==> src/rtl/ahbl_addr_decode_resp_mux.sv <==
// AHB-Lite address decoder and response multiplexer for a single master.
// Decodes 256 MB slots, owns the data phase, and steers the owning slave's response back to the master.
module ahbl_addr_decode_resp_mux #(
  parameter logic [15:0] SLOT_EN = 16'h00FF,
  parameter int          CNT_W   = 16
) (
  input  logic             HCLK,
  input  logic             HRESET,
  input  logic [31:0]      HADDR,
  input  logic [1:0]       HTRANS,
  output logic [15:0]      HSEL_S,
  input  logic [15:0]      HREADYOUT_S,
  input  logic [15:0]      HRESP_S,
  input  logic [511:0]     HRDATA_S,
  output logic             DEF_REQ,
  input  logic             DEF_HREADYOUT,
  input  logic             DEF_HRESP,
  output logic             HREADY,
  output logic             HRESP,
  output logic [31:0]      HRDATA,
  output logic [CNT_W-1:0] UNMAP_CNT
);

  typedef enum logic [1:0] {
    OWN_NONE = 2'd0,
    OWN_SLV  = 2'd1,
    OWN_DEF  = 2'd2
  } own_kind_e;

  own_kind_e        own_kind_q, own_kind_d;
  logic [3:0]       own_idx_q, own_idx_d;
  logic [CNT_W-1:0] cnt_q;

  logic [3:0] slot;
  logic       mapped;
  logic       xfer;

  assign slot    = HADDR[31:28];
  assign mapped  = SLOT_EN[slot];
  assign xfer    = HTRANS[1];

  // Select is driven for any transfer type; only ownership looks at HTRANS.
  assign HSEL_S  = mapped ? (16'h0001 << slot) : 16'h0000;
  assign DEF_REQ = !mapped && xfer && HREADY;

  always_comb begin
    // NOTE: every output gets a default first so no path through this block infers a latch.
    HREADY = 1'b1;
    HRESP  = 1'b0;
    HRDATA = 32'h0000_0000;
    unique case (own_kind_q)
      OWN_SLV: begin
        HREADY = HREADYOUT_S[own_idx_q];
        HRESP  = HRESP_S[own_idx_q];
        HRDATA = HRDATA_S[{own_idx_q, 5'b00000} +: 32];
      end
      OWN_DEF: begin
        HREADY = DEF_HREADYOUT;
        HRESP  = DEF_HRESP;
      end
      default: ;
    endcase
  end

  always_comb begin
    own_kind_d = own_kind_q;
    own_idx_d  = own_idx_q;
    if (HREADY) begin
      if (!xfer) begin
        own_kind_d = OWN_NONE;
        own_idx_d  = 4'd0;
      end else if (mapped) begin
        own_kind_d = OWN_SLV;
        own_idx_d  = slot;
      end else begin
        own_kind_d = OWN_DEF;
        own_idx_d  = 4'd0;
      end
    end
  end

  // NOTE: reset is sampled on the clock edge, so it wins over a stalled data phase in the same cycle.
  always_ff @(posedge HCLK) begin
    // NOTE: state registers use non-blocking assignments so every flop samples pre-edge values.
    if (HRESET) begin
      own_kind_q <= OWN_NONE;
      own_idx_q  <= 4'd0;
      cnt_q      <= '0;
    end else begin
      own_kind_q <= own_kind_d;
      own_idx_q  <= own_idx_d;
      if (DEF_REQ && (cnt_q != {CNT_W{1'b1}})) begin
        cnt_q <= cnt_q + {{(CNT_W-1){1'b0}}, 1'b1};
      end
    end
  end

  assign UNMAP_CNT = cnt_q;

endmodule
==> config.mk <==
export PLATFORM = asap7
export DESIGN_NAME = ahbl_addr_decode_resp_mux
export DESIGN_NICKNAME = d
export VERILOG_FILES = /design/src/rtl/ahbl_addr_decode_resp_mux.sv
export SDC_FILE = /design/constraint.sdc
export NUM_CORES = 1
export LEC_CHECK = 0
export BUFFER_PORTS_ARGS = -buffer_cell BUFx2_ASAP7_75t_R
export CAP_MARGIN = 20
export CORE_AREA = 1 1 21.5 21.7
export CORNER = TC
export DETAILED_ROUTE_END_ITERATION = 10
export DIE_AREA = 0 0 22.5 22.7
export PLACE_DENSITY_LB_ADDON = 0.12
export SLEW_MARGIN = 5
export SYNTH_ARGS = -nofsm -noshare
export SYNTH_HDL_FRONTEND = slang
export SYNTH_SLANG_ARGS = --single-unit
==> constraint.sdc <==
# times in ps, capacitances in fF
create_clock -name HCLK -period 850 [get_ports HCLK]
set_input_delay 212.5 -clock HCLK [delete_from_list [all_inputs] [get_ports HCLK]]
set_output_delay 212.5 -clock HCLK [all_outputs]
set_load 1 [all_outputs]
Yosys cells after proc, flatten, opt, wreduce, memory -nomap -nowiden
Memories as Yosys holds them, arrays and structs flattened.
Cells that the tools add are included.
W data, S select, Z words.
- magnitude comparators: 2
- eq/ne operators: 3
- bitwise operators: 0
- multiply operators: 0
- shifts and indexed selects: 2
- mux-type cells: 13
- $add $sub $neg: 1
- reductions and logical operators: 4
- divide/modulo/power cells: 0
- operators with widths (operator ; count):
    $shiftx A512 B10 Y32 ; 1
    $mux W32 ; 1
    $add A16 B1 Y16 const B ; 1
    $mux W16 ; 1
    $ne A16 B16 Y1 const B ; 1
    $shl A1 B4 Y16 const A ; 1
    $lt A4 B5 Y1 const B ; 2
    $bmux W1 S4 ; 2
    $mux W4 ; 2
    $mux W2 ; 2
    $pmux W1 S2 ; 2
    $logic_and A1 B1 Y1 ; 3
    $mux W1 ; 3
    $eq A2 B1 Y1 const B ; 1
    $eq A2 B2 Y1 const B ; 1
    $logic_not A1 Y1 ; 1
- word-level logic and storage cells: 29
- ROM bits: 16
- bits in writable memories: 0
- bits in latches: 0
- output and inout port bits: 67
- bits in registers: 22
- memories: 1
- memory list (memory ; depth ; bits a word ; read ports ; clocked after memory_dff ; write ports ; line ; RTL):
    (name not given) ; 16 ; 1 ; 1 ; 0 ; 0 ; 39 ; assign mapped = SLOT_EN[slot];

Longest topological paths before layout
Gate-level depths: netlist of the first run.
- depth in word-level cells: 6
- mapped depth: 9

Least setup slack after synthesis of the first run
OpenSTA, ideal clock, no wires.
- kind: input -> output
- start: input HREADYOUT_S[2]
- end: output DEF_REQ
- stages on the path: 6
- buffers on the path: 2
- setup slack: 271.4 ps
- required time: 637.5 ps
- arrival time: 366.1 ps
- path through: AND2x2 AO21x1 OA22x2 AO32x1 BUFx2 BUFx3
- word-level cells in the longest chain between the ends: 4
- RTL lines (item ; line ; RTL):
    from (decl) ; 12 ; input logic [15:0] HREADYOUT_S,
    $bmux W1 S4 ; 53 ; HREADY = HREADYOUT_S[own_idx_q];
    $mux W1 (not written as such) ; 53 ;
    $pmux W1 S2 ; 51 ; unique case (own_kind_q)
    $logic_and A1 B1 Y1 ; 44 ; assign DEF_REQ = !mapped && xfer && HREADY;
    to (decl) ; 15 ; output logic DEF_REQ,
No other way between the ends. The select of a mux whose other input is x is not followed.

Final worst setup path of the first run
- start: register own_idx_q[0]
- end: output HRDATA[3]
- word-level cells in the longest chain between the ends: 2
- RTL lines (item ; line ; RTL):
    from (decl) ; 31 ; logic [3:0] own_idx_q, own_idx_d;
    from (signal assigned) ; 91 ; own_idx_q <= own_idx_d;
    $shiftx A512 B10 Y32 ; 55 ; HRDATA = HRDATA_S[{own_idx_q, 5'b00000} +: 32];
    $mux W32 ; 51 ;
    to (decl) ; 20 ; output logic [31:0] HRDATA,
No other way between the ends.

==> metrics.cfg, run 1 <==
[finish]
area_growth_pct = 38.7
instances_no_fill = 1170
layout.nets = 1601
diodes = 0
drive_gt1_share_pct = 50.7
fillCellCount = 2117

[power]
peakVddDrop_uv = 391
switching_share_pct = 35.0
internal_power_uw = 79.3
p_leak_nw = 77.5
switchingPower_uw = 42.8
pwr-share-comb_pct = 60.2
power_density_nw_per_um2 = 1330
p_clk_share_pct = 14.0
p_seq_share_pct = 25.8
finalPower_uw = 122

[cts]
cts_max_level = 1
cts.repair.resized = 0
clk_path_buf_depth = 2
root_buffer = BUFx4
cts.sinks = 21
numCtsBuffers = 3
cts_tree = done
insertion_delay_ps = 53
cts_hold_buf = 0
postCtsSetupRepairBufs = 0
clkTransAtPathRegs_ps = 24

[global_route]
grt_pass1_vias = 7159
grt_max_degree = 108
grt.overflow.total = 0
grt_pass1_wl_microns = 4170
grt_use_total_pct = 6.61

[yosys]
ys_ff_latch = 21
synth_top_area_share_pct = 22.9
synthDistinctLibCells = 28
synth-main-ff-cell = DFFHQNx1
yosysSeqAreaShare_pct = 9.23
syn_avg_cell_area_sq_um = 0.0910
syn_area_sq_um = 66.4
yosys_warnings = 1
synthCells = 729
yosysTopAreaCell = OA211x2
synthArstFlopShare_pct = 0
synthTopCellsByArea = OA211x2 (23%), NAND2x1 (18%), INVx1 (11%)

[timing]
hold_slack_ps = 61.8
fin_crit_sh_pct = 79.9
worst_slack_ps = 171
drv_slew = 0
skew_ps = 2.20
fin_tns_setup_ps = 0
timing.fmax_ghz = 1.47
tightest_slew_ps = 225
min_period_ps = 679
finalHoldViolCount = 0
slew_headroom_pct = 29.8
rsz0062_at_grt = false
setup_viol = 0

[drt]
wire_per_inst_microns = 2.53
drt-initial-drc-count = 182
ant_nets = 0
drt-pass1-iter-count = 4
drc = 0
routed_wl_microns = 2960
viasPerCell = 6.43
vias = 7526

[job]
drv_cap = 0

[worst_hold_path]
hold_path_class = reg2reg
hold_start = UNMAP_CNT[14]

[die]
die_w_microns = 22.5
boundaryPins = 649
core_area_sq_um = 420
design.die.area_sq_um = 511
die_h_microns = 22.7
fp-row-count = 76
initial_core_util_pct = 15.8

[placement]
dp.cells = 1166
dp_worst_setup_slack_ps = 208
port_buffers = 339
routabilityCongestion = 0.546
hpwl_microns = 2310

[critical_path]
endpoint_kind = primary output
required_ps = 638
critPathKind = reg2out
critical_path.startpoint = own_idx_q[0]
worstPathArrival_ps = 466
reg2reg_from = own_idx_q[1]
startpoint_type = flip-flop
cp_max_fo = 68

[status]
status = finished clean

placed cells by master (no fill, tap or decap), drive strengths merged:
cell type	instances
AOI211	1
NAND3	1
OR5	5
NOR2	10
OA22	2
AOI221	1
AO21	24
OR3	69
AND5	5
BUF	350
OR4	3
OR2	4
AO32	1
AND3	19
TIELO	8
INV	161
NOR3	2
OA211	130
AND2	14
OA21	8
DFFHQN	21
AND4	5
AO31	2
NAND2	138
AOI21	34
final timing paths:
| kind | endpoint | slack, ps | cells after the start |
|---|---|---|---|
| min reg2reg | UNMAP_CNT[14] | 62 | 1 |
| min | UNMAP_CNT[14] | 62 | 1 |
| max reg2reg | UNMAP_CNT[6] | 420 | 6 |
| max | HRDATA[3] | 171 | 6 |
logic make-up (layout without fill, tap and decap cells):
kind of cell	Yosys count	after routing	share of synthesized area [%]
compound gates	203	203	35.1
buf+inv	229	511	18.1
flops	21	21	9.23
other cells	1	8	0.0659
simple gates	275	275	37.5
Yosys cell counts, types with 2 or more instances:
library cell / number
DFFHQNx1: 21
NOR3x1: 2
OA22x2: 2
OR5x1: 5
AND4x1: 5
AND2x2: 14
OR2x2: 4
AO31x2: 2
NOR2x1: 10
OR3x1: 69
AO21x1: 24
OR4x1: 3
OA211x2: 130
NAND2x1: 138
AOI21x1: 34
BUFx2: 67
INVx1: 161
AND3x1: 18
OA21x2: 8
AND5x1: 4
critical path, stage by stage (launching register included):
cell      delay (ps)
DFFHQNx2         111
INVx2             28
BUFx3             49
OA211x2           92
OR3x1             33
AOI21x1           13
BUFx2             27
cell type report:
type | count | area (sq um) | share of cell area [%]
inverter | 161 | 7.07 | 7.68
multi-input combinational | 478 | 48.2 | 52.4
timing repair buffer | 346 | 25.4 | 27.7
tap | 152 | 4.43 | 4.82
tie | 8 | 0.350 | 0.380
sequential | 21 | 6.17 | 6.70
clock buffer | 4 | 0.379 | 0.412
layer usage:
layer	vias to the layer above	global-route usage (%)	wire [microns]
M4	197	2.94	320
M6	10	0	0
M2	3802	14.8	1180
M7	-	0	0
M1	3005	-	-
M5	10	4.58	366
M3	502	10.7	1090
flip-flops by register name (all words and copies together) (netlist names):
signal	count
own_kind_q	2
UNMAP_CNT	16
own_idx_q	3
per-stage QoR:
stage | area, sq um | utilization (%)
4_1_cts | 92.0 | 21.9
5_1_grt | 92.0 | 21.9
3_5_place_dp | 91.6 | 21.8
6_report | 92.0 | 21.9
3_3_place_gp | 91.6 | 21.8
2_1_floorplan | 66.7 | -
power groups by stage:
stage	logic [mW]	clock network (mW)	registers, mW
2_1_floorplan	0.0451	0	0.0314
3_3_place_gp	0.0741	0	0.0329
3_5_place_dp	0.0741	0	0.0329
4_1_cts	0.0744	0.0173	0.0316
5_1_grt	0.0783	0.0182	0.0317
6_report	0.0735	0.0171	0.0315
Power figures use the tool's default switching activity.
==> run 2: changes to the inputs <==
--- a/config.mk
+++ b/config.mk
@@ -5,12 +5,13 @@
 export SDC_FILE = /design/constraint.sdc
 export NUM_CORES = 1
 export LEC_CHECK = 0
+export ABC_AREA = 1
 export BUFFER_PORTS_ARGS = -buffer_cell BUFx2_ASAP7_75t_R
 export CAP_MARGIN = 20
-export CORE_AREA = 1 1 21.5 21.7
+export CORE_AREA = 1 1 21.1 21.3
 export CORNER = TC
 export DETAILED_ROUTE_END_ITERATION = 10
-export DIE_AREA = 0 0 22.5 22.7
+export DIE_AREA = 0 0 22.1 22.3
 export PLACE_DENSITY_LB_ADDON = 0.12
 export SLEW_MARGIN = 5
 export SYNTH_ARGS = -nofsm -noshare
==> constraint.sdc (replaced) <==
# times in ps, capacitances in fF
create_clock -name HCLK -period 620 [get_ports HCLK]
set_input_delay 155 -clock HCLK [delete_from_list [all_inputs] [get_ports HCLK]]
set_output_delay 155 -clock HCLK [all_outputs]
set_load 1 [all_outputs]
==> metrics.cfg, run 2 <==
[status]
status = finished clean

[drt]
drt-initial-drc-count = 63
viasPerCell = 6.64
drc = 0
vias = 7042
routed_wl_microns = 3050
wire_per_inst_microns = 2.87
ant_nets = 0
drt-pass1-iter-count = 2

[global_route]
grt_use_total_pct = 7.09
grt_pass1_vias = 6637
grt_max_degree = 123
grt_pass1_wl_microns = 4260
grt.overflow.total = 0

[power]
peakVddDrop_uv = 760
p_seq_share_pct = 24.7
p_leak_nw = 92.7
switching_share_pct = 36.0
power_density_nw_per_um2 = 1920
p_clk_share_pct = 13.5
pwr-share-comb_pct = 61.8
internal_power_uw = 112
switchingPower_uw = 63.1

[timing]
skew_ps = 2.85
fin_crit_sh_pct = 95.3
drv_slew = 0
slew_headroom_pct = 21.2
timing.fmax_ghz = 1.69
min_period_ps = 591
setup_viol = 0
worst_slack_ps = 28.9
finalHoldViolCount = 0
tightest_slew_ps = 252
fin_tns_setup_ps = 0
rsz0062_at_grt = false

[yosys]
synthCells = 621
ys_ff_latch = 21
synthArstFlopShare_pct = 0
synthTopCellsByArea = OA21x2 (41%), OAI21x1 (15%), DFFHQNx1 (9.2%)
synth_simple_gate_area_share_pct = 14.2
ys_top_cells_by_count = OA21x2 (264), OAI21x1 (83), BUFx2 (57), AOI21x1 (45), NOR2x1 (30)
yosysSeqAreaShare_pct = 9.23
synth_compound_area_share_pct = 63.7
syn_avg_cell_area_sq_um = 0.107
synthDistinctLibCells = 25
yosys_warnings = 1
synth_fa_ha_area_share_pct = 0
synth_top_area_share_pct = 40.6
post-synth-top-count-cell = OA21x2
synth_comb_area_leader = compound AO/OA/AOI/OAI gates
synth-main-ff-cell = DFFHQNx1
synthXorXnorAreaFrac_pct = 2.18
syn_area_sq_um = 66.3
yosysTopAreaCell = OA21x2

[cts]
clk_path_buf_depth = 2
cts_tree = done
cts_hold_buf = 0
insertion_delay_ps = 54
root_buffer = BUFx4
cts_max_level = 1
cts.repair.resized = 0
postCtsSetupRepairBufs = 0
clkTransAtPathRegs_ps = 25
numCtsBuffers = 3
cts.sinks = 21

[placement]
hpwl_microns = 2410
routabilityCongestion = 0.541
dp_worst_setup_slack_ps = 131
dp.cells = 1057
port_buffers = 339

[finish]
largest_reg_flops = 16
drive_gt1_share_pct = 71.4
layout_common_cells = BUFx2 (340), OA21x2 (264), OAI21x1 (83), AOI21x1 (45), NOR2x1 (30)
final_common_cell = BUFx2
layout.nets = 1496
instances_no_fill = 1061
diodes = 0
area_growth_pct = 38.0

[critical_path]
endpoint_kind = primary output
critPathKind = reg2out
worstPathArrival_ps = 436
startpoint_type = flip-flop
required_ps = 465
cp_max_fo = 122

[die]
die_h_microns = 22.3
boundaryPins = 649
initial_core_util_pct = 16.6
core_area_sq_um = 400
fp-row-count = 74
design.die.area_sq_um = 493
die_w_microns = 22.1

[job]
drv_cap = 0

[worst_hold_path]
hold_path_class = reg2reg

-- run 2: cell count changes in the layout (fill, tap and decap cells not counted), moves of 68 or more --
cell	before	now
OA211x2	130	0
OR3x1	69	1
OAI21x1	0	83
OA21x2	8	264
NAND2x1	138	28
INVx1	159	24
-- run 2: worst paths after layout --
check | depth (start not counted) | to | startpoint | slack (ps)
setup / recovery | 6 | HRDATA[1] | own_idx_q[0] | 29
hold / removal | 1 | UNMAP_CNT[15] | UNMAP_CNT[15] | 55
setup reg to reg | 9 | UNMAP_CNT[11] | own_idx_q[1] | 243
hold reg to reg | 1 | UNMAP_CNT[15] | UNMAP_CNT[15] | 55
-- run 2: cell type report --
class,count,area [sq um]
multi-input cells,501,53.1
clock buffers,4,0.379
repair buffers,347,25.6
inverters,32,1.57
flip-flops and latches,21,6.18
fillers,1923,309
well taps,148,4.32
tie cells,8,0.350
-- run 2: per-stage QoR --
step	hold slack (ps)	utilization [%]	total power, mW	instance area (sq um)
floorplan	52.0	-	0.113	66.6
global placement	53.4	22.8	0.154	91.2
detailed placement	54.0	22.8	0.154	91.2
CTS	54.3	22.9	0.178	91.5
global route	56.0	22.9	0.184	91.5
finish	54.9	22.9	0.175	91.5
-- run 2: power by group through the flow --
stage / clock, mW / sequential (mW) / combinational [mW]
after floorplan: 0 / 0.0439 / 0.0694
after global placement: 0 / 0.0451 / 0.109
after detailed placement: 0 / 0.0450 / 0.109
after CTS: 0.0248 / 0.0433 / 0.110
after global routing: 0.0258 / 0.0434 / 0.115
final: 0.0237 / 0.0433 / 0.108
-- run 2: kinds of logic (layout without fill, tap and decap cells) --
group           count (synthesis)  count (layout)
compound gates                396             396
buf+inv                        98             383
flops                          21              21
xor+xnor                        9               9
simple gates                   96              96
other cells                     1               8
-- run 2: critical path, cell delays in order (launching register included) --
cell and delay [ps]:
DFFHQNx3 108, INVx4 39, BUFx10 40, OA21x2 57, OAI21x1 14, AOI21x1 17, BUFx2 23
-- run 2: metal layers --
metal	wire, microns	track usage (%)	vias to the layer above
M4	413	4.31	237
M7	0	0	-
M5	365	5.02	2
M6	0	0	2
M3	1110	11.2	445
M1	-	-	2756
M2	1160	15.0	3600
==> run 3: changes to the inputs <==
--- a/config.mk
+++ b/config.mk
@@ -8,10 +8,10 @@
 export ABC_AREA = 1
 export BUFFER_PORTS_ARGS = -buffer_cell BUFx2_ASAP7_75t_R
 export CAP_MARGIN = 20
-export CORE_AREA = 1 1 21.1 21.3
+export CORE_AREA = 1 1 21.5 21.7
 export CORNER = TC
 export DETAILED_ROUTE_END_ITERATION = 10
-export DIE_AREA = 0 0 22.1 22.3
+export DIE_AREA = 0 0 22.5 22.7
 export PLACE_DENSITY_LB_ADDON = 0.12
 export SLEW_MARGIN = 5
 export SYNTH_ARGS = -nofsm -noshare
==> constraint.sdc (replaced) <==
# times in ps, capacitances in fF
create_clock -name HCLK -period 705 [get_ports HCLK]
set_input_delay 176.25 -clock HCLK [delete_from_list [all_inputs] [get_ports HCLK]]
set_output_delay 176.25 -clock HCLK [all_outputs]
set_load 1 [all_outputs]
==> metrics.cfg, run 3 (synthesis results as in run 2) <==
[job]
drv_cap = 0

[critical_path]
cp_max_fo = 69
worstPathArrival_ps = 401
r2r_setup_slack_ps = 309
worstRegToRegCells = 10
worstSetupEndpoint = DEF_REQ
critPathKind = reg2out
startpoint_type = flip-flop
reg2reg_from = own_idx_q[1]
r2r-end = UNMAP_CNT[0]
endpoint_kind = primary output
critical_path.startpoint = own_idx_q[1]
required_ps = 529

[finish]
largest_reg_flops = 16
layout.nets = 1495
layout_common_cells = BUFx2 (339), OA21x2 (264), OAI21x1 (83), AOI21x1 (45), NOR2x1 (30)
area_growth_pct = 38.7
final_common_cell = BUFx2
diodes = 0
drive_gt1_share_pct = 71.4

[cts]
insertion_delay_ps = 54
postCtsSetupRepairBufs = 0
root_buffer = BUFx4
cts_hold_buf = 0
cts.sinks = 21
cts_tree = done
clkTransAtPathRegs_ps = 26
cts_max_level = 1
numCtsBuffers = 3
clk_path_buf_depth = 2
cts.repair.resized = 0

[die]
boundaryPins = 649
core_area_sq_um = 420
die_h_microns = 22.7
design.die.area_sq_um = 511
initial_core_util_pct = 15.8
fp-row-count = 76
die_w_microns = 22.5

[drt]
wire_per_inst_microns = 2.94
drc = 0
drt-initial-drc-count = 93
vias = 7005
routed_wl_microns = 3120
viasPerCell = 6.58
drt-pass1-iter-count = 4
ant_nets = 0

[power]
pwr-share-comb_pct = 60.1
p_leak_nw = 93.7
peakVddDrop_uv = 638
switching_share_pct = 35.0
power_density_nw_per_um2 = 1740
p_clk_share_pct = 16.2
p_seq_share_pct = 23.7
switchingPower_uw = 56.0
internal_power_uw = 104

[global_route]
use_m3_pct = 12.4
grtUsagem2_pct = 14.8
grt_pass1_wl_microns = 4340
grt.busiest_layer = M2
grt_pass1_vias = 6794
grt_use_m4_pct = 3.83
grt_use_total_pct = 7.04
grt.overflow.total = 0
grt_max_degree = 139

[timing]
min_period_ps = 577
tightest_slew_ps = 234
drv_slew = 0
skew_ps = 3.41
finalHoldViolCount = 0
fin_tns_setup_ps = 0
timing.fmax_ghz = 1.73
slew_headroom_pct = 26.9
fin_crit_sh_pct = 81.8
setup_viol = 0
hold_slack_ps = 52.9
rsz0062_at_grt = false

[placement]
port_buffers = 339
routabilityCongestion = 0.540
hpwl_microns = 2420

[status]
status = finished clean

[worst_hold_path]
hold_path_class = reg2reg

[run 3: area by class of cell]
type / instances / area [sq um]
Timing Repair Buffer: 346 / 25.9
Multi-Input combinational cell: 501 / 53.1
Tie cell: 8 / 0.350
Inverter: 32 / 1.57
Tap cell: 152 / 4.43
Clock buffer: 4 / 0.510
Sequential cell: 21 / 6.18
Fill cell: 2024 / 328
[run 3: per-stage QoR]
step | utilization, % | total power, mW | worst slack, ps | std cells | area, sq um
4_1_cts | 21.8 | 0.161 | 108 | 1063 | 91.5
3_5_place_dp | 21.7 | 0.136 | 155 | 1059 | 91.0
3_3_place_gp | 21.7 | 0.136 | 156 | 1059 | 91.0
6_report | 21.9 | 0.160 | 128 | 1064 | 92.0
5_1_grt | 21.9 | 0.167 | 101 | 1064 | 92.0
2_1_floorplan | - | 0.0996 | 228 | 628 | 66.6
[run 3: worst min path at each step]
stage,slack (ps),to,startpoint,cells after the start
2_1_floorplan,52,UNMAP_CNT[15],UNMAP_CNT[15],1
3_3_place_gp,53,UNMAP_CNT[15],UNMAP_CNT[15],1
3_5_place_dp,54,UNMAP_CNT[15],UNMAP_CNT[15],1
4_1_cts,54,UNMAP_CNT[15],UNMAP_CNT[15],1
5_1_grt,56,UNMAP_CNT[15],UNMAP_CNT[15],1
6_report,53,UNMAP_CNT[15],UNMAP_CNT[15],1
[run 3: critical path, cell delays in order (launching register included)]
cell and delay, ps:
DFFHQNx2 66, BUFx3 78, OAI21x1 32, OAI21x1 22, OAI21x1 16, OAI21x1 15, BUFx3 37, NAND2x2 21
INVx2 19, BUFx2 24
[run 3: routing by layer]
metal | part of all wire, % | wire length (microns)
M4 | 12 | 390
M7 | 0 | 0
M2 | 37 | 1170
M5 | 11 | 341
M6 | 0 | 0
M3 | 39 | 1220
[run 3: power by group through the flow]
stage / clock network (mW) / registers [mW] / logic (mW)
global placement: 0 / 0.0394 / 0.0965
finish: 0.0259 / 0.0378 / 0.0961
CTS: 0.0267 / 0.0379 / 0.0969
global route: 0.0275 / 0.0380 / 0.102
floorplan: 0 / 0.0386 / 0.0610
detailed placement: 0 / 0.0394 / 0.0965
